**src/rtl/pwm_pkg.sv**
```systemverilog
// pwm_pkg
// Shared definitions for the PWM motor driver family.
//   - Default counter and dead-time widths.
//   - Encoding of the dead-time state machine (OFF, HI, LO, DEAD).
//   - mag_shift_clamp(): turns a signed controller command into an unsigned
//     duty. It saturates the magnitude, scales it with a right shift, and
//     limits it to a ceiling.
package pwm_pkg;

    localparam int CNT_W_DEFAULT  = 10;
    localparam int DEAD_W_DEFAULT = 4;

    localparam logic [1:0] ST_OFF  = 2'd0;
    localparam logic [1:0] ST_HI   = 2'd1;
    localparam logic [1:0] ST_LO   = 2'd2;
    localparam logic [1:0] ST_DEAD = 2'd3;

    // -32768 has no positive counterpart in 16 bits. It saturates to 32767 so
    // the full-scale negative command keeps the same magnitude as the
    // full-scale positive one.
    function automatic logic [15:0] mag_shift_clamp(
        input logic signed [15:0] value,
        input logic [3:0]         shift,
        input logic [15:0]        limit
    );
        logic [15:0] mag;
        if (value == 16'sh8000) begin
            mag = 16'h7FFF;
        end else if (value[15]) begin
            mag = 16'(-value);
        end else begin
            mag = value;
        end
        mag = mag >> shift;
        if (mag > limit) begin
            mag = limit;
        end
        return mag;
    endfunction

endpackage

```
**src/rtl/dead_time_gen.sv**
```systemverilog
// dead_time_gen
// Break-before-make generator for a complementary half-bridge gate pair.
// It is driven with the values the top will hold in the NEXT cycle. The
// registered gates therefore line up with the period counter that runs in the
// same cycle.
// Ports:
//   clk_in_i   system clock
//   reset_n_i  synchronous active-low reset
//   raw        requested side for next cycle (1 = high side, 0 = low side)
//   dir_act    direction for next cycle; a change forces a dead gap
//   dead_act   dead time in clocks for next cycle (0 = switch directly)
//   run        counter running next cycle; low forces both gates off
//   pwm_hi     high-side gate (registered)
//   pwm_lo     low-side gate (registered)
module dead_time_gen
    import pwm_pkg::*;
#(
    parameter int DEAD_W = DEAD_W_DEFAULT
) (
    input  logic              clk_in_i,
    input  logic              reset_n_i,
    input  logic              raw,
    input  logic              dir_act,
    input  logic [DEAD_W-1:0] dead_act,
    input  logic              run,
    output logic              pwm_hi,
    output logic              pwm_lo
);

    logic [1:0]        state;
    logic [1:0]        state_nxt;
    logic [DEAD_W-1:0] dead_cnt;
    logic [DEAD_W-1:0] dead_cnt_nxt;
    logic              dir_q;
    logic              dir_flip;
    logic [1:0]        side;

    assign side     = raw ? ST_HI : ST_LO;
    assign dir_flip = (dir_act != dir_q);

    // Next-state logic. Any swap away from a driven side first passes through
    // DEAD, with both gates low for dead_act cycles. The side chosen on leaving
    // DEAD is taken from the current raw request and not from a stored target.
    // A duty edge that lands inside the gap is then still honoured, and the gap
    // never gets shorter.
    always_comb begin
        state_nxt    = state;
        dead_cnt_nxt = dead_cnt;
        if (!run) begin
            state_nxt    = ST_OFF;
            dead_cnt_nxt = '0;
        end else begin
            case (state)
                ST_OFF: begin
                    if (dead_act == '0) begin
                        state_nxt = side;
                    end else begin
                        state_nxt    = ST_DEAD;
                        dead_cnt_nxt = dead_act - DEAD_W'(1);
                    end
                end
                ST_HI: begin
                    if (!raw || dir_flip) begin
                        if (dead_act == '0) begin
                            state_nxt = side;
                        end else begin
                            state_nxt    = ST_DEAD;
                            dead_cnt_nxt = dead_act - DEAD_W'(1);
                        end
                    end
                end
                ST_LO: begin
                    if (raw || dir_flip) begin
                        if (dead_act == '0) begin
                            state_nxt = side;
                        end else begin
                            state_nxt    = ST_DEAD;
                            dead_cnt_nxt = dead_act - DEAD_W'(1);
                        end
                    end
                end
                ST_DEAD: begin
                    if (dead_cnt == '0) begin
                        state_nxt = side;
                    end else begin
                        dead_cnt_nxt = dead_cnt - DEAD_W'(1);
                    end
                end
                default: begin
                    state_nxt    = ST_OFF;
                    dead_cnt_nxt = '0;
                end
            endcase
        end
    end

    // State, dead counter and the gate flops. Each gate is decoded from a
    // single state value, so both gates can never be high together.
    always_ff @(posedge clk_in_i) begin
        if (!reset_n_i) begin
            state    <= ST_OFF;
            dead_cnt <= '0;
            dir_q    <= 1'b0;
            pwm_hi   <= 1'b0;
            pwm_lo   <= 1'b0;
        end else begin
            state    <= state_nxt;
            dead_cnt <= dead_cnt_nxt;
            dir_q    <= dir_act;
            pwm_hi   <= (state_nxt == ST_HI);
            pwm_lo   <= (state_nxt == ST_LO);
        end
    end

endmodule

```
**src/rtl/pwm_driver.sv**
```systemverilog
// pwm_driver
// Converts the signed PID output into a complementary half-bridge PWM pair
// with a direction flag. Commands are captured into a pending buffer and
// become active only at period boundaries. Dead-time insertion is done in
// dead_time_gen.
// Ports:
//   clk_in_i        system clock
//   reset_n_i       synchronous active-low reset
//   en_i            run enable; low forces both gates off and holds counter at 0
//   pid_i           signed controller output
//   pid_valid_i     one-cycle strobe qualifying pid_i
//   shift_i         right shift applied to |pid_i|
//   period_i        PWM period in clocks, sampled at period boundary
//   dead_i          dead time in clocks, sampled at period boundary
//   pwm_hi_o        high-side gate
//   pwm_lo_o        low-side gate
//   dir_o           active direction (1 = negative command)
//   duty_o          active duty in clocks
//   period_start_o  high while the period counter is 0
module pwm_driver
    import pwm_pkg::*;
#(
    parameter int CNT_W  = CNT_W_DEFAULT,
    parameter int DEAD_W = DEAD_W_DEFAULT
) (
    input  logic               clk_in_i,
    input  logic               reset_n_i,
    input  logic               en_i,
    input  logic signed [15:0] pid_i,
    input  logic               pid_valid_i,
    input  logic [3:0]         shift_i,
    input  logic [CNT_W-1:0]   period_i,
    input  logic [DEAD_W-1:0]  dead_i,
    output logic               pwm_hi_o,
    output logic               pwm_lo_o,
    output logic               dir_o,
    output logic [CNT_W-1:0]   duty_o,
    output logic               period_start_o
);

    logic [CNT_W-1:0]  pending_duty;
    logic              pending_dir;

    logic              running;
    logic [CNT_W-1:0]  cnt;
    logic [CNT_W-1:0]  period_act;
    logic [CNT_W-1:0]  duty_act;
    logic              dir_act;
    logic [DEAD_W-1:0] dead_act;
    logic              period_start;

    logic              run_nxt;
    logic [CNT_W-1:0]  cnt_nxt;
    logic [CNT_W-1:0]  period_nxt;
    logic [CNT_W-1:0]  duty_nxt;
    logic              dir_nxt;
    logic [DEAD_W-1:0] dead_nxt;
    logic              start_nxt;
    logic              raw_nxt;

    logic              wrap;
    logic              load;

    assign wrap = running && (cnt == period_act - CNT_W'(1));
    assign load = en_i && (!running || wrap);

    // Pending command buffer. It captures on every strobe, even while
    // disabled, and a newer strobe simply overwrites an older one. The clamp
    // uses the period currently on the input. The period that later becomes
    // active may differ; if it is shorter, the duty saturates to full-on.
    always_ff @(posedge clk_in_i) begin
        if (!reset_n_i) begin
            pending_duty <= '0;
            pending_dir  <= 1'b0;
        end else if (pid_valid_i) begin
            pending_duty <= CNT_W'(mag_shift_clamp(pid_i, shift_i, 16'(period_i)));
            pending_dir  <= pid_i[15];
        end
    end

    // Next-cycle view of the counter and active registers. A load happens on
    // the first enabled cycle while idle and again at every wrap. It reads the
    // pending registers before this edge updates them, so a strobe that
    // arrives together with a wrap waits for the following wrap. A zero
    // period keeps the driver idle, and the next enabled cycle samples the
    // period again.
    always_comb begin
        run_nxt    = running;
        cnt_nxt    = cnt + CNT_W'(1);
        period_nxt = period_act;
        duty_nxt   = duty_act;
        dir_nxt    = dir_act;
        dead_nxt   = dead_act;
        start_nxt  = 1'b0;
        if (!en_i) begin
            run_nxt = 1'b0;
            cnt_nxt = '0;
        end else if (load) begin
            cnt_nxt = '0;
            if (period_i != '0) begin
                run_nxt    = 1'b1;
                period_nxt = period_i;
                duty_nxt   = pending_duty;
                dir_nxt    = pending_dir;
                dead_nxt   = dead_i;
                start_nxt  = 1'b1;
            end else begin
                run_nxt = 1'b0;
            end
        end
    end

    // The raw request is formed from next-cycle values. The gate flops in
    // dead_time_gen then switch on the same edge at which the counter crosses
    // the duty.
    assign raw_nxt = (cnt_nxt < duty_nxt);

    // Period counter and active (double-buffered) registers.
    always_ff @(posedge clk_in_i) begin
        if (!reset_n_i) begin
            running      <= 1'b0;
            cnt          <= '0;
            period_act   <= '0;
            duty_act     <= '0;
            dir_act      <= 1'b0;
            dead_act     <= '0;
            period_start <= 1'b0;
        end else begin
            running      <= run_nxt;
            cnt          <= cnt_nxt;
            period_act   <= period_nxt;
            duty_act     <= duty_nxt;
            dir_act      <= dir_nxt;
            dead_act     <= dead_nxt;
            period_start <= start_nxt;
        end
    end

    dead_time_gen #(
        .DEAD_W (DEAD_W)
    ) u_dead_time_gen (
        .clk_in_i  (clk_in_i),
        .reset_n_i (reset_n_i),
        .raw       (raw_nxt),
        .dir_act   (dir_nxt),
        .dead_act  (dead_nxt),
        .run       (run_nxt),
        .pwm_hi    (pwm_hi_o),
        .pwm_lo    (pwm_lo_o)
    );

    assign dir_o          = dir_act;
    assign duty_o         = duty_act;
    assign period_start_o = period_start;

endmodule

```
**config.mk**
```make
export PLATFORM = ihp-sg13g2
export DESIGN_NAME = pwm_driver
export DESIGN_NICKNAME = d
export VERILOG_FILES = /design/src/rtl/pwm_pkg.sv /design/src/rtl/dead_time_gen.sv /design/src/rtl/pwm_driver.sv
export SDC_FILE = /design/constraint.sdc
export NUM_CORES = 1
export LEC_CHECK = 0
export BUFFER_PORTS_ARGS = -buffer_cell sg13g2_buf_2
export CAP_MARGIN = 0
export CORE_ASPECT_RATIO = 0.8
export CORE_MARGIN = 20
export CORE_UTILIZATION = 55
export DETAILED_ROUTE_END_ITERATION = 7
export PLACE_DENSITY = 0.74
export SKIP_CTS_REPAIR_TIMING = 1
export SLEW_MARGIN = 15
export SYNTH_ARGS = -nofsm -noshare
export SYNTH_HDL_FRONTEND = slang
export SYNTH_SLANG_ARGS = --single-unit
```
**constraint.sdc**
```tcl
create_clock -name clk_in_i -period 5.1 [get_ports clk_in_i]
set_input_delay 0 -clock clk_in_i [delete_from_list [all_inputs] [get_ports clk_in_i]]
set_output_delay 0 -clock clk_in_i [all_outputs]
set_load 0.05 [all_outputs]
```
# --- Word-level counts from Yosys, hierarchy flattened ---
# Cells that the tools add are included.
word_totals:
  regBits: 56
  inputBits: 38
  output_inout_bits: 14
  word_cells: 78
classes:
  addsub: 5
  order_cmp: 2
  n_eq_ne: 11
  shift: 1
  muxes: 31
  n_reduce_logical: 15
ops:
  columns: ["cell", "count"]
  rows:
  - ["2-to-1 mux 16 bit", 4]
  - ["2-to-1 mux 10 bit", 6]
  - ["2-to-1 mux 4 bit", 7]
  - ["equality test 16 bit, second input constant", 1]
  - ["> comparator 16 x 10 -> 1 bit", 1]
  - ["negator 16 bit", 1]
  - ["one-hot mux 4 bit (4 select lines)", 1]
  - [">> shifter 16 x 4 -> 16 bit", 1]
  - ["2-to-1 mux 2 bit", 6]
  - ["adder 10 x 1 -> 10 bit, second input constant", 1]
  - ["equality test 10 bit", 1]
  - ["< comparator 10 bit", 1]
  - ["nonzero test 10 bit", 1]
  - ["subtractor 10 x 1 -> 10 bit, second input constant", 1]
  - ["AND reduction 3 bit", 3]
  - ["logical NOT 4 bit", 2]
  - ["one-hot mux 2 bit (4 select lines)", 1]
  - ["subtractor 4 x 1 -> 4 bit, second input constant", 2]
  - ["equality test 2 bit, second input constant", 3]
  - ["2-to-1 mux 1 bit", 6]
  - ["equality test 2 x 1 -> 1 bit, second input constant", 2]
  - ["!= test 2 x 1 -> 1 bit, second input constant", 2]
  - ["logical OR 1 bit", 3]
  - ["logical AND 1 bit", 2]
  - ["5 further kinds", 6]

# --- Logic depth before layout (Yosys ltp) ---
# Gate-level depths: netlist of run 1.
depth:
  depth_word: 14
  ltp_mapped: 18
  depth_no_buf: 13

# --- Modules after synthesis ---
# Synthesis of run 1 repeated with hierarchy kept, for this count alone.
hier_totals:
  hier_cells: 775
  area_unflattened_um2: 10163.2
by_module_without_submodules:
  columns: ["module", "n_inst", "cells_each", "area_each_um2", "seq_area_each_um2"]
  rows:
  - ["pwm_driver", 1, 712, 9172.6, 2351.5]
  - ["dead_time_gen", 1, 63, 990.6, 440.9]

# --- Worst setup path after synthesis of run 1 ---
# No wires, ideal clock.
synth_path:
  path_kind: "register -> register"
  start: "register period_act[0]"
  end: "register u_dead_time_gen.dead_cnt[3]"
  setup_time_ns: 0.123
  arrival_ns: 2.247
  required_time_ns: 4.977
  setup_slack_ns: 2.730
  path_stages_with_launch: 16
  n_path_buf: 2
  period_less_slack_ns: 2.370
  cell_sequence: "dfrbpq_1 nor4_2 xor2_1 nand3_1 a221oi_1 nand3_1 buf_2 nand2_1 buf_4 mux2_2 a21o_1 a221oi_1 a221oi_1 a21o_2 nor2_1 o21ai_1"
synth_via:
  elab_chain_cells: 12
  word_cells_on_any_way: 30
  cone_classes: "add/sub: 2; order compare: 1; eq/ne: 4; mux: 14; reduce/logical: 9"
synth_rtl:
  columns: ["item", "line", "source"]
  rows:
  - ["start: declaration", "pwm_driver.sv:46", "logic [CNT_W-1:0] period_act;"]
  - ["start signal: assignment", "pwm_driver.sv:131", "period_act <= period_nxt;"]
  - ["subtractor 10 x 1 -> 10 bit *", "pwm_driver.sv:64", "assign wrap = running && (cnt == period_act - CNT_W'(1));"]
  - ["equality test 10 bit *", "pwm_driver.sv:64", null]
  - ["logical AND 1 bit *", "pwm_driver.sv:64", null]
  - ["logical OR 1 bit *", "pwm_driver.sv:65", "assign load = en_i && (!running || wrap);"]
  - ["logical AND 1 bit *", "pwm_driver.sv:65", null]
  - ["2-to-1 mux 10 bit", "pwm_driver.sv:98", "end else if (load) begin"]
  - ["2-to-1 mux 10 bit", "pwm_driver.sv:95", "if (!en_i) begin"]
  - ["< comparator 10 bit", "pwm_driver.sv:116", "assign raw_nxt = (cnt_nxt < duty_nxt);"]
  - ["logical NOT 1 bit", "dead_time_gen.sv:63", "if (!raw || dir_flip) begin"]
  - ["logical OR 1 bit", "dead_time_gen.sv:63", null]
  - ["!= test 2 x 1 -> 1 bit (no source line)", null, null]
  - ["AND reduction 3 bit (no source line)", null, null]
  - ["end signal: assignment", "dead_time_gen.sv:108", "dead_cnt <= dead_cnt_nxt;"]
  - ["end: declaration", "dead_time_gen.sv:32", "logic [DEAD_W-1:0] dead_cnt;"]
# Mark *: on every way between the ends. The rest lies on a longest branch, timed or not. The select of a mux whose other input is x is not followed.
# A chain may end at the register's enable or synchronous reset.

# --- Final worst setup path of run 1 ---
layout_path:
  start: "register period_act[0]"
  end: "register u_dead_time_gen.dead_cnt[0]"
# The elaborated chain is that of the path after synthesis.

==> metrics list, run 1 <==
- The run finished with clean final reports.
* Antenna violations before repair: 0
- Clock latency on the worst-skew pair: between 0.15 and 0.2 ns
* Starting density of the core: 57.0%
* Initial DRC Count: about 430
- Among all flip-flop cells after synthesis, the most frequent one is sg13g2_dfrbpq_1.
* Main area contributors after synthesis: sg13g2_dfrbpq_1 (26%), sg13g2_buf_8 (6.2%), sg13g2_a21oi_1 (5.9%)
* Clk sink count: 56
- Before antenna repair, the detailed router went through 5 iterations.
* Number of core rows: 32
* Gate Count Post-Synth: around 800
* Worst IR Drop VDD: 0.00219 V
- Netlist cell types: 45
- Total Wirelength: about 24 mm
* Count leader, synth: sg13g2_nand2_1
* Number of non-filler instances in the completed layout: 908
* Synth Cell Area: approximately 11000 sq um
- CTS placed an instance of sg13g2_buf_8 at the clock tree root.
- Across all register-to-register paths, the minimum setup slack is around 1.9 ns.
- Most frequent cells after synthesis: sg13g2_nand2_1 (81), sg13g2_nor2_1 (71), sg13g2_a21oi_1 (70)
* Cells after DPL: 899
- The worst path in the final design needs a cycle of around 3.2 ns, including I/O delays and setup.
- 0 antenna diodes ended up in the layout.
* Worst Path Buf+Inv: 2
- The worst hold path begins at period_i[0].
- The floorplan step defined a die boundary enclosing between 30000 and 40000 sq um.
* Vias in the first global route: between 6000 and 7000
- The endpoint identified for the worst register-to-register timing path is u_dead_time_gen.dead_cnt[0].
- The final count of hold timing violations came to 0.
* Worst-path clk slew: ~0.030 ns
- Routability-driven placement finished with a final weighted congestion of 0.533.
- Setup violations remaining at the end of the flow were counted as 0.
* Worst reg2reg path startpoint: period_act[0]
* Max Fanout on Critical Path: 8
- The worst setup path is captured at a register.
- For the pin with the worst max-slew slack, the measured transition is between 0.4 and 0.5 ns.
- Worst Reg-to-Reg Cells: 14
* Net count, final: 948
* Top-Level Pins: 52
* Startpoint-to-endpoint class of the critical path: reg -> reg
* Power per cell area: between 100 and 150 nW/um^2
- Longest Clk Path Bufs: 2
- Area of the core: ~19000 sq um
- Data arrival time of the critical path: 3.20 ns
- Horizontal extent of the die: between 150 and 200 microns
- Setup repair after global routing left no endpoint under its margin.
* Max-fanout violation count: 0
* Library cell contributing the largest single delay on the critical path: sg13g2_nor4_2
- Layout overhead on the synthesized area: 2.61%
- STA classifies the critical path startpoint as a register.
- Timing would allow up to roughly 320 MHz.
- In the routed design, unresolved DRC markers number 0.
- Across the placement rows, the number of tap cells is 0.
- Final Cycle Share: between 60% and 70%
- Number of buffers added by the clock tree synthesis step: 9
- The post-route netlist has about 9.7% of its cells at a drive strength greater than 1.
- On the worst path, the slowest cell contributes a delay of roughly 0.32 ns.
- Wire length per cell after detailed routing: between 20 and 30 microns
- Synthesis inferred 56 register bits.
- The worst hold path terminates at period_act[0].
- The first global-routing pass estimated about 39 mm of wire.
- Data on the critical path is required at its endpoint by 5.14 ns.
- Post-detailed-placement half-perimeter wirelength: ~20 mm
* Area fraction of the dominant cell type after synthesis: about a quarter
- Seq/Total Area, Yosys: between 20% and 30%
- In this design, the largest share of critical-path delay is due to simple AND/OR/NAND/NOR gates.
* Cell with the most instances on the worst path: sg13g2_a221oi_1
- Dividing the synthesized area by the synthesized cell count gives around 13 sq um.
- The die is 165 microns tall.
* Maximum number of pins on one net before global-route repair: 9
- The H-tree was split into 3 levels.
* Max-capacitance violation count: 0
- CTS tree: built
- In the routed layout, each cell is associated on average with a via count of between 6 and 7.
* Clock Skews: ~0.0046 ns
- Global routing used between 10% and 20% of the available tracks.
- Number of buffers added on ports: between 50 and 60
- Final Slew Violations: 0
- Crit path cell chain: nor4_2 -> xor2_1 -> nand3_1 -> a221oi_1 -> nand3_1 -> nand2_1 -> buf_1 -> buf_1 -> mux2_1 -> a221oi_1 -> a221oi_1 -> a21o_2 -> nor3_2 -> nor3_1
* Total negative slack: 0 ns
* GRT overflow: 0
- Hold timing on the final database bottoms out at a slack of about 0.029 ns.
- In this run the tightest slew margin relative to its limit is 82.1%.
- Dominant cell type by area after synthesis: sg13g2_dfrbpq_1
- In this run the worst hold path is classified as in -> reg.
* Number of warnings issued by yosys: 1
- The worst hold path passes through 3 cells.
- Leakage Power: 526 nW
* Via Count: 6197
- The count of nets left with antenna violations once routing finished came out at 0.
[state kept, by name (all words and copies together) (netlist names)]
register	flops
u_dead_time_gen.dead_cnt	4
duty_o	10
u_dead_time_gen.dir_q	1
u_dead_time_gen.pwm_lo	1
period_act	10
cnt	10
pending_dir	1
u_dead_time_gen.pwm_hi	1
dead_act	4
period_start_o	1
pending_duty	10
running	1
u_dead_time_gen.state	2
[cell families after synthesis]
group	synth area share, %
and+or+nand+nor	35.0
AOI/OAI and AO/OA	20.8
DFF	25.6
muxes	3.59
xor gates and xnor gates	2.57
buffers and inverters	12.4
other	0.0677
[per-stage QoR]
stage	util, %	worst slack, ns	instance area, sq um	total power, mW
after detailed placement	57.3	2.01	10800	0.909
after global routing	58.4	1.75	11000	1.19
after CTS	58.4	2.00	11000	1.14
after global placement	57.3	2.26	10800	0.898
after floorplan	-	2.73	11100	0.863
final	58.4	1.95	11000	1.15
[metal layers]
metal / GRT usage, % / routed length (microns) / vias up
Metal1: - / - / 3084
Metal2: 23.1 / 10700 / 2845
Metal3: 17.7 / 12100 / 260
Metal5: 0 / 34 / -
Metal4: 0.270 / 1050 / 8
[report_power, final]
group / switching [mW] / internal [mW] / total [mW]
logic: 0.170 / 0.100 / 0.270
clock network: 0.104 / 0.130 / 0.234
registers: 0.0153 / 0.626 / 0.642
[final cells by class]
| type | count | area, sq um |
|---|---|---|
| repair buffers | 101 | 826 |
| multi-input cells | 656 | 6630 |
| clock buffers | 9 | 212 |
| flip-flops and latches | 56 | 2740 |
| fillers | 1093 | 7820 |
| tie cells | 56 | 406 |
| inverters | 30 | 172 |
[how the worst max path moves through the flow]
| stage | start | to | slack (ns) | depth (start not counted) |
|---|---|---|---|---|
| floorplan | period_act[0] | u_dead_time_gen.dead_cnt[3] | 2.73 | 15 |
| global placement | period_act[0] | u_dead_time_gen.dead_cnt[0] | 2.26 | 14 |
| detailed placement | period_act[0] | u_dead_time_gen.dead_cnt[0] | 2.01 | 14 |
| CTS | period_act[0] | u_dead_time_gen.dead_cnt[0] | 2.00 | 14 |
| global route | period_act[0] | u_dead_time_gen.dead_cnt[0] | 1.75 | 14 |
| finish | period_act[0] | u_dead_time_gen.dead_cnt[0] | 1.95 | 14 |
[worst reg2reg max path: stages, from the launching register on]
cell and delay [ns]:
sg13g2_dfrbpq_1 0.22, sg13g2_nor4_2 0.32, sg13g2_xor2_1 0.19, sg13g2_nand3_1 0.12, sg13g2_a221oi_1 0.31, sg13g2_nand3_1 0.23
sg13g2_nand2_1 0.21, sg13g2_buf_1 0.20, sg13g2_buf_1 0.20, sg13g2_mux2_1 0.24, sg13g2_a221oi_1 0.23, sg13g2_a221oi_1 0.19
sg13g2_a21o_2 0.21, sg13g2_nor3_2 0.10, sg13g2_nor3_1 0.05
[placed cells by master (no fill, tap or decap), types with 25 or more instances in the layout]
cell / netlist / routed
sg13g2_a21oi_1: 70 / 70
sg13g2_a221oi_1: 27 / 27
sg13g2_a22oi_1: 25 / 25
sg13g2_and2_1: 41 / 41
sg13g2_buf_1: 31 / 50
sg13g2_buf_2: 9 / 51
sg13g2_dfrbpq_1: 56 / 56
sg13g2_inv_1: 27 / 27
sg13g2_nand2_1: 81 / 81
sg13g2_nand2b_1: 26 / 26
sg13g2_nand3_1: 47 / 47
sg13g2_nor2_1: 71 / 71
sg13g2_nor3_1: 30 / 30
sg13g2_o21ai_1: 64 / 64
sg13g2_tiehi: 1 / 56
No activity file was read; power rests on OpenSTA's default activity.
==> run 2: changes to the inputs <==
==> constraint.sdc (replaced) <==
create_clock -name clk_in_i -period 3 [get_ports clk_in_i]
set_input_delay 0 -clock clk_in_i [delete_from_list [all_inputs] [get_ports clk_in_i]]
set_output_delay 0 -clock clk_in_i [all_outputs]
set_load 0.05 [all_outputs]
==> run 2 against run 1 <==
Effect of this change: via count rose by 2.2%; count of clock-buffer cells in the layout did not move; critical path depth grew 3; register-to-register slack worse by 1.7 ns; power grew 71%; wire length is 0.29% higher; final cell count is 0.99% higher; clock skew decreased by 0.00055 ns; combinational power up 71%; worst setup slack got worse by 1.7 ns; first-iteration DRC count increased by 37%; design area increased by 0.68%.
==> metrics list, run 2 (same netlist as run 1, synthesis figures left out) <==
* Data arrival time of the critical path: ~2.8 ns
- The path class of the tightest hold or removal check is in -> reg.
- Top layer reached by signal wires: Metal5
* Top-Level Pins: between 50 and 60
- Post-route setup slack: around 0.27 ns
- Wire length of the first global-routing pass: approximately 38 mm
- The number of antenna diodes in the final layout is 0.
- The root buffer cell chosen for the clock tree is sg13g2_buf_8.
* Antenna violations before repair: 0
- Summed over all layers, the routed wires come to 24.0 mm.
- Power per cell area: ~180 nW/um^2
- The via count of the first global-routing pass came to roughly 6200.
- Flip-flop and latch area: ~2700 sq um
- The clock reaches the later pin of the worst-skew pair after 0.18 ns.
* Metal3 Routed Length: 12.4 mm
* Total negative slack: 0 ns
* Layout overhead on the synthesized area: 3.30%
- Before antenna repair, the detailed router went through 5 iterations.
- The clock tree synthesis step divided the H-tree into 3 levels.
- STA classifies the critical path endpoint as a register.
- Clk sink count: between 50 and 60
- In this run the vertical extent of the chip is between 150 and 200 microns.
- The die covers between 30000 and 40000 sq um.
- RSZ-0062 raised after global routing: false
- During tapcell insertion the tool placed 0 well taps.
* Switching part of the total power: between 20% and 30%
- Routability-driven placement finished with a final weighted congestion of around 0.54.
- After detailed routing, the wire length on Metal2 is roughly 10 mm.
- Max Fanout on Critical Path: 8
- Clock network fraction of design power: ~21%
- For the pin with the worst max-slew slack, the measured transition is 0.420 ns.
- For this run the aggregate overflow at the end of global routing stands at 0.
- The first routing iteration left ~580 violations.
- Pre-CTS WS: 0.195 ns
- Remaining routing DRC violations: 0
- The core region is about 19000 sq um.
- Maximum number of pins on one net before global-route repair: 9
- Net count, final: about 960
* Fin. Hold Viols: 0
- P_int: about 1.5 mW
* WL Metal4: between 1 and 1.5 mm
- The top cell types in the final layout, fill and taps aside, are sg13g2_nand2_1 (81), sg13g2_nor2_1 (71), sg13g2_a21oi_1 (70).
- Max-capacitance violation count: 0
- Cells with a size suffix above 1 make up just under 10% of the layout.
- Number of core rows: 32
- For this configuration, the core starts out at a cell density of between 50% and 60%.
- Worst slew margin relative to its limit: 83.3%
- The count of nets left with antenna violations once routing finished came out at 0.
- On the final layout, the worst clock skew is 0.00409 ns.
- Wire length per cell after detailed routing: around 26 microns
- In this run the deepest clock path goes through 2 buffers.
- The number of max-fanout violations in the final report was 0.
* Horizontal extent of the die: 196 microns
* Proportion of power drawn by combinational gates: 23.7%
* Setup violation total in the final timing report: 0
- Relative contribution of sequential cells to total power: between 50% and 60%
- TritonCTS built the clock tree.
- Shortest period the worst path allows: about 2.7 ns
- The flow ran to the end, and the final reports show no timing, DRC or antenna violations.
- At the worst endpoint, the required time is just over 3 ns.
* Highest clock rate: between 300 and 400 MHz
* Most common cell after layout, fill and taps aside: sg13g2_nand2_1
- The worst-case IR drop observed on VDD is between 0.005 and 0.006 V.
- Filler cells: between 1000 and 1500
* Post-detailed-placement half-perimeter wirelength: 19.6 mm
* CP startpoint kind: register
- The final critical path takes up between 90% and 100% of the cycle.
- After detailed placement, the total cell area comes to roughly 11000 sq um.
* Net switching component of the power: 0.493 mW
* Via Count: ~6300
* Number of buffers added by the clock tree synthesis step: 9
* Number of buffers added on ports: 51
- After clock tree synthesis, the clock-pin slew on the worst setup and hold paths is about 0.030 ns.
- The final max-slew violation count was 0.
- All-Layer GR Usage: about 10%
- The finished cells cover 11100 sq um.
- The critical path is of the reg -> reg type.
* Leakage Power: 518 nW
* Area of combinational cells with multiple inputs: roughly 6600 sq um
* Detailed-route vias per instance: 6.91
## run 2: cell types whose count changed in the layout (fill, tap and decap cells not counted)
cell | previous run | this run
sg13g2_buf_4 | 0 | 1
sg13g2_buf_1 | 50 | 57
sg13g2_buf_2 | 51 | 52
## run 2: worst paths after layout
path / endpoint / depth (start not counted) / slack, ns / from
hold / removal: pending_duty[9] / 2 / 0.03 / pid_valid_i
setup reg to reg: u_dead_time_gen.dead_cnt[1] / 17 / 0.27 / period_act[1]
hold reg to reg: pending_duty[8] / 2 / 0.32 / pending_duty[8]
setup / recovery: u_dead_time_gen.dead_cnt[1] / 17 / 0.27 / period_act[1]
## run 2: final cells by class
type / count / share of cell area [%]
multi-input combinational: 656 / 59.9
tie: 56 / 3.67
timing repair buffer: 110 / 8.13
clock buffer: 9 / 1.92
sequential: 56 / 24.8
inverter: 30 / 1.56
## run 2: routing by layer
| layer | track usage, % | up-vias |
|---|---|---|
| Metal3 | 18.1 | 296 |
| Metal1 | - | 3091 |
| Metal4 | 0.185 | 10 |
| Metal5 | 0.0748 | - |
| Metal2 | 22.1 | 2936 |
## run 2: worst max-delay path, stage by stage, from the launching register on
cell and delay [ns]:
sg13g2_dfrbpq_1 0.21, sg13g2_nor4_2 0.17, sg13g2_buf_1 0.16, sg13g2_a21oi_1 0.10
sg13g2_o21ai_1 0.12, sg13g2_a221oi_1 0.10, sg13g2_buf_2 0.11, sg13g2_nand3_1 0.06
sg13g2_buf_1 0.15, sg13g2_buf_1 0.20, sg13g2_nand3_1 0.15, sg13g2_a221oi_1 0.19
sg13g2_or2_1 0.11, sg13g2_a221oi_1 0.12, sg13g2_o21ai_1 0.16, sg13g2_nand3_1 0.24
sg13g2_o21ai_1 0.15, sg13g2_nand3_1 0.09
## run 2: power groups by stage
| stage | combinational (mW) | sequential, mW | clock, mW |
|---|---|---|---|
| after detailed placement | 0.443 | 1.10 | 0 |
| after global placement | 0.430 | 1.10 | 0 |
| after CTS | 0.446 | 1.09 | 0.414 |
| final | 0.463 | 1.09 | 0.400 |
| after global routing | 0.508 | 1.09 | 0.437 |
| after floorplan | 0.363 | 1.10 | 0 |
## run 2: stage by stage
step | util [%] | hold WS, ns | power, mW | cells
floorplan | - | 0.106 | 1.47 | 877
global placement | 57.5 | 0.210 | 1.53 | 904
detailed placement | 57.5 | 0.211 | 1.54 | 904
CTS | 58.7 | 0.0143 | 1.95 | 913
global route | 58.8 | 0.0263 | 2.04 | 917
finish | 58.8 | 0.0286 | 1.95 | 917
==> run 3: changes to the inputs <==
--- a/config.mk
+++ b/config.mk
@@ -7,11 +7,13 @@
 export LEC_CHECK = 0
 export BUFFER_PORTS_ARGS = -buffer_cell sg13g2_buf_2
 export CAP_MARGIN = 0
+export CELL_PAD_IN_SITES_DETAIL_PLACEMENT = 0
+export CELL_PAD_IN_SITES_GLOBAL_PLACEMENT = 1
 export CORE_ASPECT_RATIO = 0.8
 export CORE_MARGIN = 20
-export CORE_UTILIZATION = 55
+export CORE_UTILIZATION = 48
 export DETAILED_ROUTE_END_ITERATION = 7
-export PLACE_DENSITY = 0.74
+export PLACE_DENSITY_LB_ADDON = 0.1
 export SKIP_CTS_REPAIR_TIMING = 1
 export SLEW_MARGIN = 15
 export SYNTH_ARGS = -nofsm -noshare
==> run 3 against run 2 <==
Effect of this change: global-route usage is 0.55 points lower; worst setup slack better by 0.0082 ns; register-to-register slack hardly changed; clock power is 1% higher; count of clock-buffer cells in the layout stayed put; design area is 0.26% higher; fmax is 0.30% higher.
==> metrics list, run 3 (same netlist as run 1, synthesis figures left out) <==
* Cell area after layout: roughly 11000 sq um
- In the final layout, the share of cells above drive strength 1 is between 9 and 10%.
* Number of buffers added on ports: 51
* Clock Skews: roughly 0.0069 ns
* Starting density of the core: between 50% and 60%
- For this run, the detailed router's first-pass iteration total came to 4.
- Remaining routing DRC violations: 0
- The final max-slew violation count is 0.
* Top delay family on crit path: simple AND/OR/NAND/NOR gates
* Wire length of the first global-routing pass: 39.9 mm
- Setup violations remaining at the end of the flow were counted as 0.
- Layout overhead on the synthesized area: 3.57%
- CP startpoint kind: register
- Derived from the worst setup path, the maximum achievable clock frequency is approximately 370 MHz.
- Internal power comes to roughly 1.5 mW.
- Measured against its own limit, the worst slew margin works out to between 80% and 90%.
* Die Outline Area: between 30000 and 40000 sq um
* Ant. Diodes: 0
- Entering global routing, the biggest net connects 9 pins.
* Buffer type at the clock tree root: sg13g2_buf_8
* Clock latency on the worst-skew pair: 0.19 ns
- The signal on the critical path passes through xor2_1 -> mux2_1 -> mux2_1 -> a221oi_1 -> buf_1 -> buf_1 -> and4_1 -> nor4_1 -> nor4_1 -> a21o_1 -> o21ai_1 -> o21ai_1 -> and3_1 -> a21oi_1 -> nor3_1.
* Total negative slack: 0 ns
- Dividing total power by cell area gives a power density of around 180 nW/um^2.
- Of the available clock period, the critical path in the final layout requires 90.8%.
- Once detail routing completed, the nets flagged for antenna violations numbered 0.
- All-Layer GR Usage: under 10%
* CTS tree: built
* Horizontal extent of the die: 207 microns
- Setup slack on the worst reg-to-reg path comes out at 0.28 ns.
- The region available for standard cell placement spans around 21000 sq um.
* Clock network fraction of design power: 20.7%
- The number of buffers and inverters on the critical path is 2.
* Library cell contributing the largest single delay on the critical path: sg13g2_dfrbpq_1
- Fin. Hold Viols: 0
- The worst hold path begins at period_i[2].
- Post-detailed-placement half-perimeter wirelength: about 21 mm
- Transition time at the pin with the least slew margin: roughly 0.45 ns
* Startpoint-to-endpoint class of the critical path: reg -> reg
* Level count of the clock H-tree: 3
- Number of core rows: 34
* Switching part of the total power: about a quarter
* Relative contribution of sequential cells to total power: 55.5%
* # Taps: 0
- For this design the top-level I/O count stands at 52.
- Counting the fill cells in the layout gives 1317.
- Of the total power, combinational logic draws a little under a quarter.
* Cell area reported after detailed placement: roughly 11000 sq um
- In this run the power spent charging and discharging nets is roughly 0.5 mW.
- No sink is reached through more buffers than the 2 on the longest clock path.
* Net count, final: approximately 960
- In this run the worst path has a maximum fanout of 8.
* Clk sink count: 56
- Across the run, the number of max-cap violations was 0.
- Shortest period the worst path allows: 2.72 ns
* Initial DRC Count: 237
- After clock tree synthesis, the clock-pin slew on the worst setup and hold paths is about 0.040 ns.
- Antenna violations before repair: 0
- For the worst setup path, the data required time is approximately 3.0 ns.
- Number of buffers added by the clock tree synthesis step: 9
- The via count of the first global-routing pass is between 6000 and 7000.
* Most common cell after layout, fill and taps aside: sg13g2_nand2_1
* Delay of the slowest critical-path stage: between 0.2 and 0.3 ns
* Worst Reg-to-Reg Cells: 15
- Via Count: roughly 6000
- End point of the worst hold path: period_act[2]
- Class of the worst hold path: in -> reg
* End of the worst register-to-register path: u_dead_time_gen.dead_cnt[0]
- The worst register-to-register path begins at cnt[6].
- Routability-driven placement finished with a final weighted congestion of roughly 0.5.
* Highest-count cells in the layout ignoring fill and taps: sg13g2_nand2_1 (81), sg13g2_nor2_1 (71), sg13g2_a21oi_1 (70)
* Leakage Power: slightly below 700 nW
* Worst IR Drop VDD: between 0.002 and 0.003 V
- STA classifies the critical path endpoint as a register.
* Result of the run: completed
- Detailed-route vias per instance: 6.63
- After detailed routing, the average wire length per cell comes to about 27 microns.
- The worst hold path passes through 3 cells.
- Data arrival time of the critical path: ~2.8 ns
- Setup repair after global routing left no endpoint under its margin.
- GRT overflow: 0
- The die is 174 microns tall.
- Wires add up to roughly 25 mm.
- Max-fanout violation count: 0
-- run 3: cell types whose count changed in the layout (fill, tap and decap cells not counted), sizes merged --
cell  change
buf       +4
-- run 3: power by group through the flow --
stage	registers [mW]	clock network (mW)	logic, mW
floorplan	1.10	0	0.363
global placement	1.10	0	0.444
detailed placement	1.10	0	0.453
CTS	1.09	0.417	0.455
global route	1.09	0.446	0.517
finish	1.09	0.406	0.469
-- run 3: worst max-delay path by stage --
stage                        from                           to  slack, ns  cells after the start
floorplan           period_act[0]  u_dead_time_gen.dead_cnt[3]       0.63                     15
global placement    period_act[0]  u_dead_time_gen.dead_cnt[2]       0.29                     15
detailed placement  period_act[0]  u_dead_time_gen.dead_cnt[1]       0.24                     15
CTS                 period_act[0]  u_dead_time_gen.dead_cnt[1]       0.21                     15
global route               cnt[6]  u_dead_time_gen.dead_cnt[0]       0.02                     15
finish                     cnt[6]  u_dead_time_gen.dead_cnt[0]       0.28                     15
-- run 3: final cells by class --
class,count,area [sq um],share of cell area [%]
Inverter,30,172,1.55
Multi-Input combinational cell,656,6630,59.8
Timing Repair Buffer,114,929,8.37
Tie cell,56,406,3.66
Clock buffer,9,212,1.91
Sequential cell,56,2740,24.7
-- run 3: routing by layer --
| metal | vias up | share of wire, % | global-route usage (%) | wire length (microns) |
|---|---|---|---|---|
| Metal4 | 13 | 2.8 | 0.231 | 707 |
| Metal2 | 2816 | 43 | 18.7 | 10700 |
| Metal5 | - | 0.91 | 0.303 | 230 |
| Metal1 | 3109 | - | - | - |
| Metal3 | 170 | 54 | 18.4 | 13600 |
-- run 3: worst register-to-register path: stages (launching register included) --
cell and delay [ns]:
sg13g2_dfrbpq_1 0.28, sg13g2_xor2_1 0.18, sg13g2_mux2_1 0.19, sg13g2_mux2_1 0.12
sg13g2_a221oi_1 0.12, sg13g2_buf_1 0.15, sg13g2_buf_1 0.18, sg13g2_and4_1 0.24
sg13g2_nor4_1 0.07, sg13g2_nor4_1 0.23, sg13g2_a21o_1 0.17, sg13g2_o21ai_1 0.09
sg13g2_o21ai_1 0.15, sg13g2_and3_1 0.20, sg13g2_a21oi_1 0.09, sg13g2_nor3_1 0.11
-- run 3: metrics by stage --
stage          total power [mW]  hold WS, ns  worst slack (ns)  util, %  cells
3_5_place_dp               1.55        0.219             0.236     50.7    909
2_1_floorplan              1.47        0.106             0.630        -    877
5_1_grt                    2.06       0.0247            0.0247     51.8    921
3_3_place_gp               1.54        0.213             0.288     50.7    909
4_1_cts                    1.96       0.0219             0.206     51.7    918
6_report                   1.97       0.0343             0.277     51.8    921
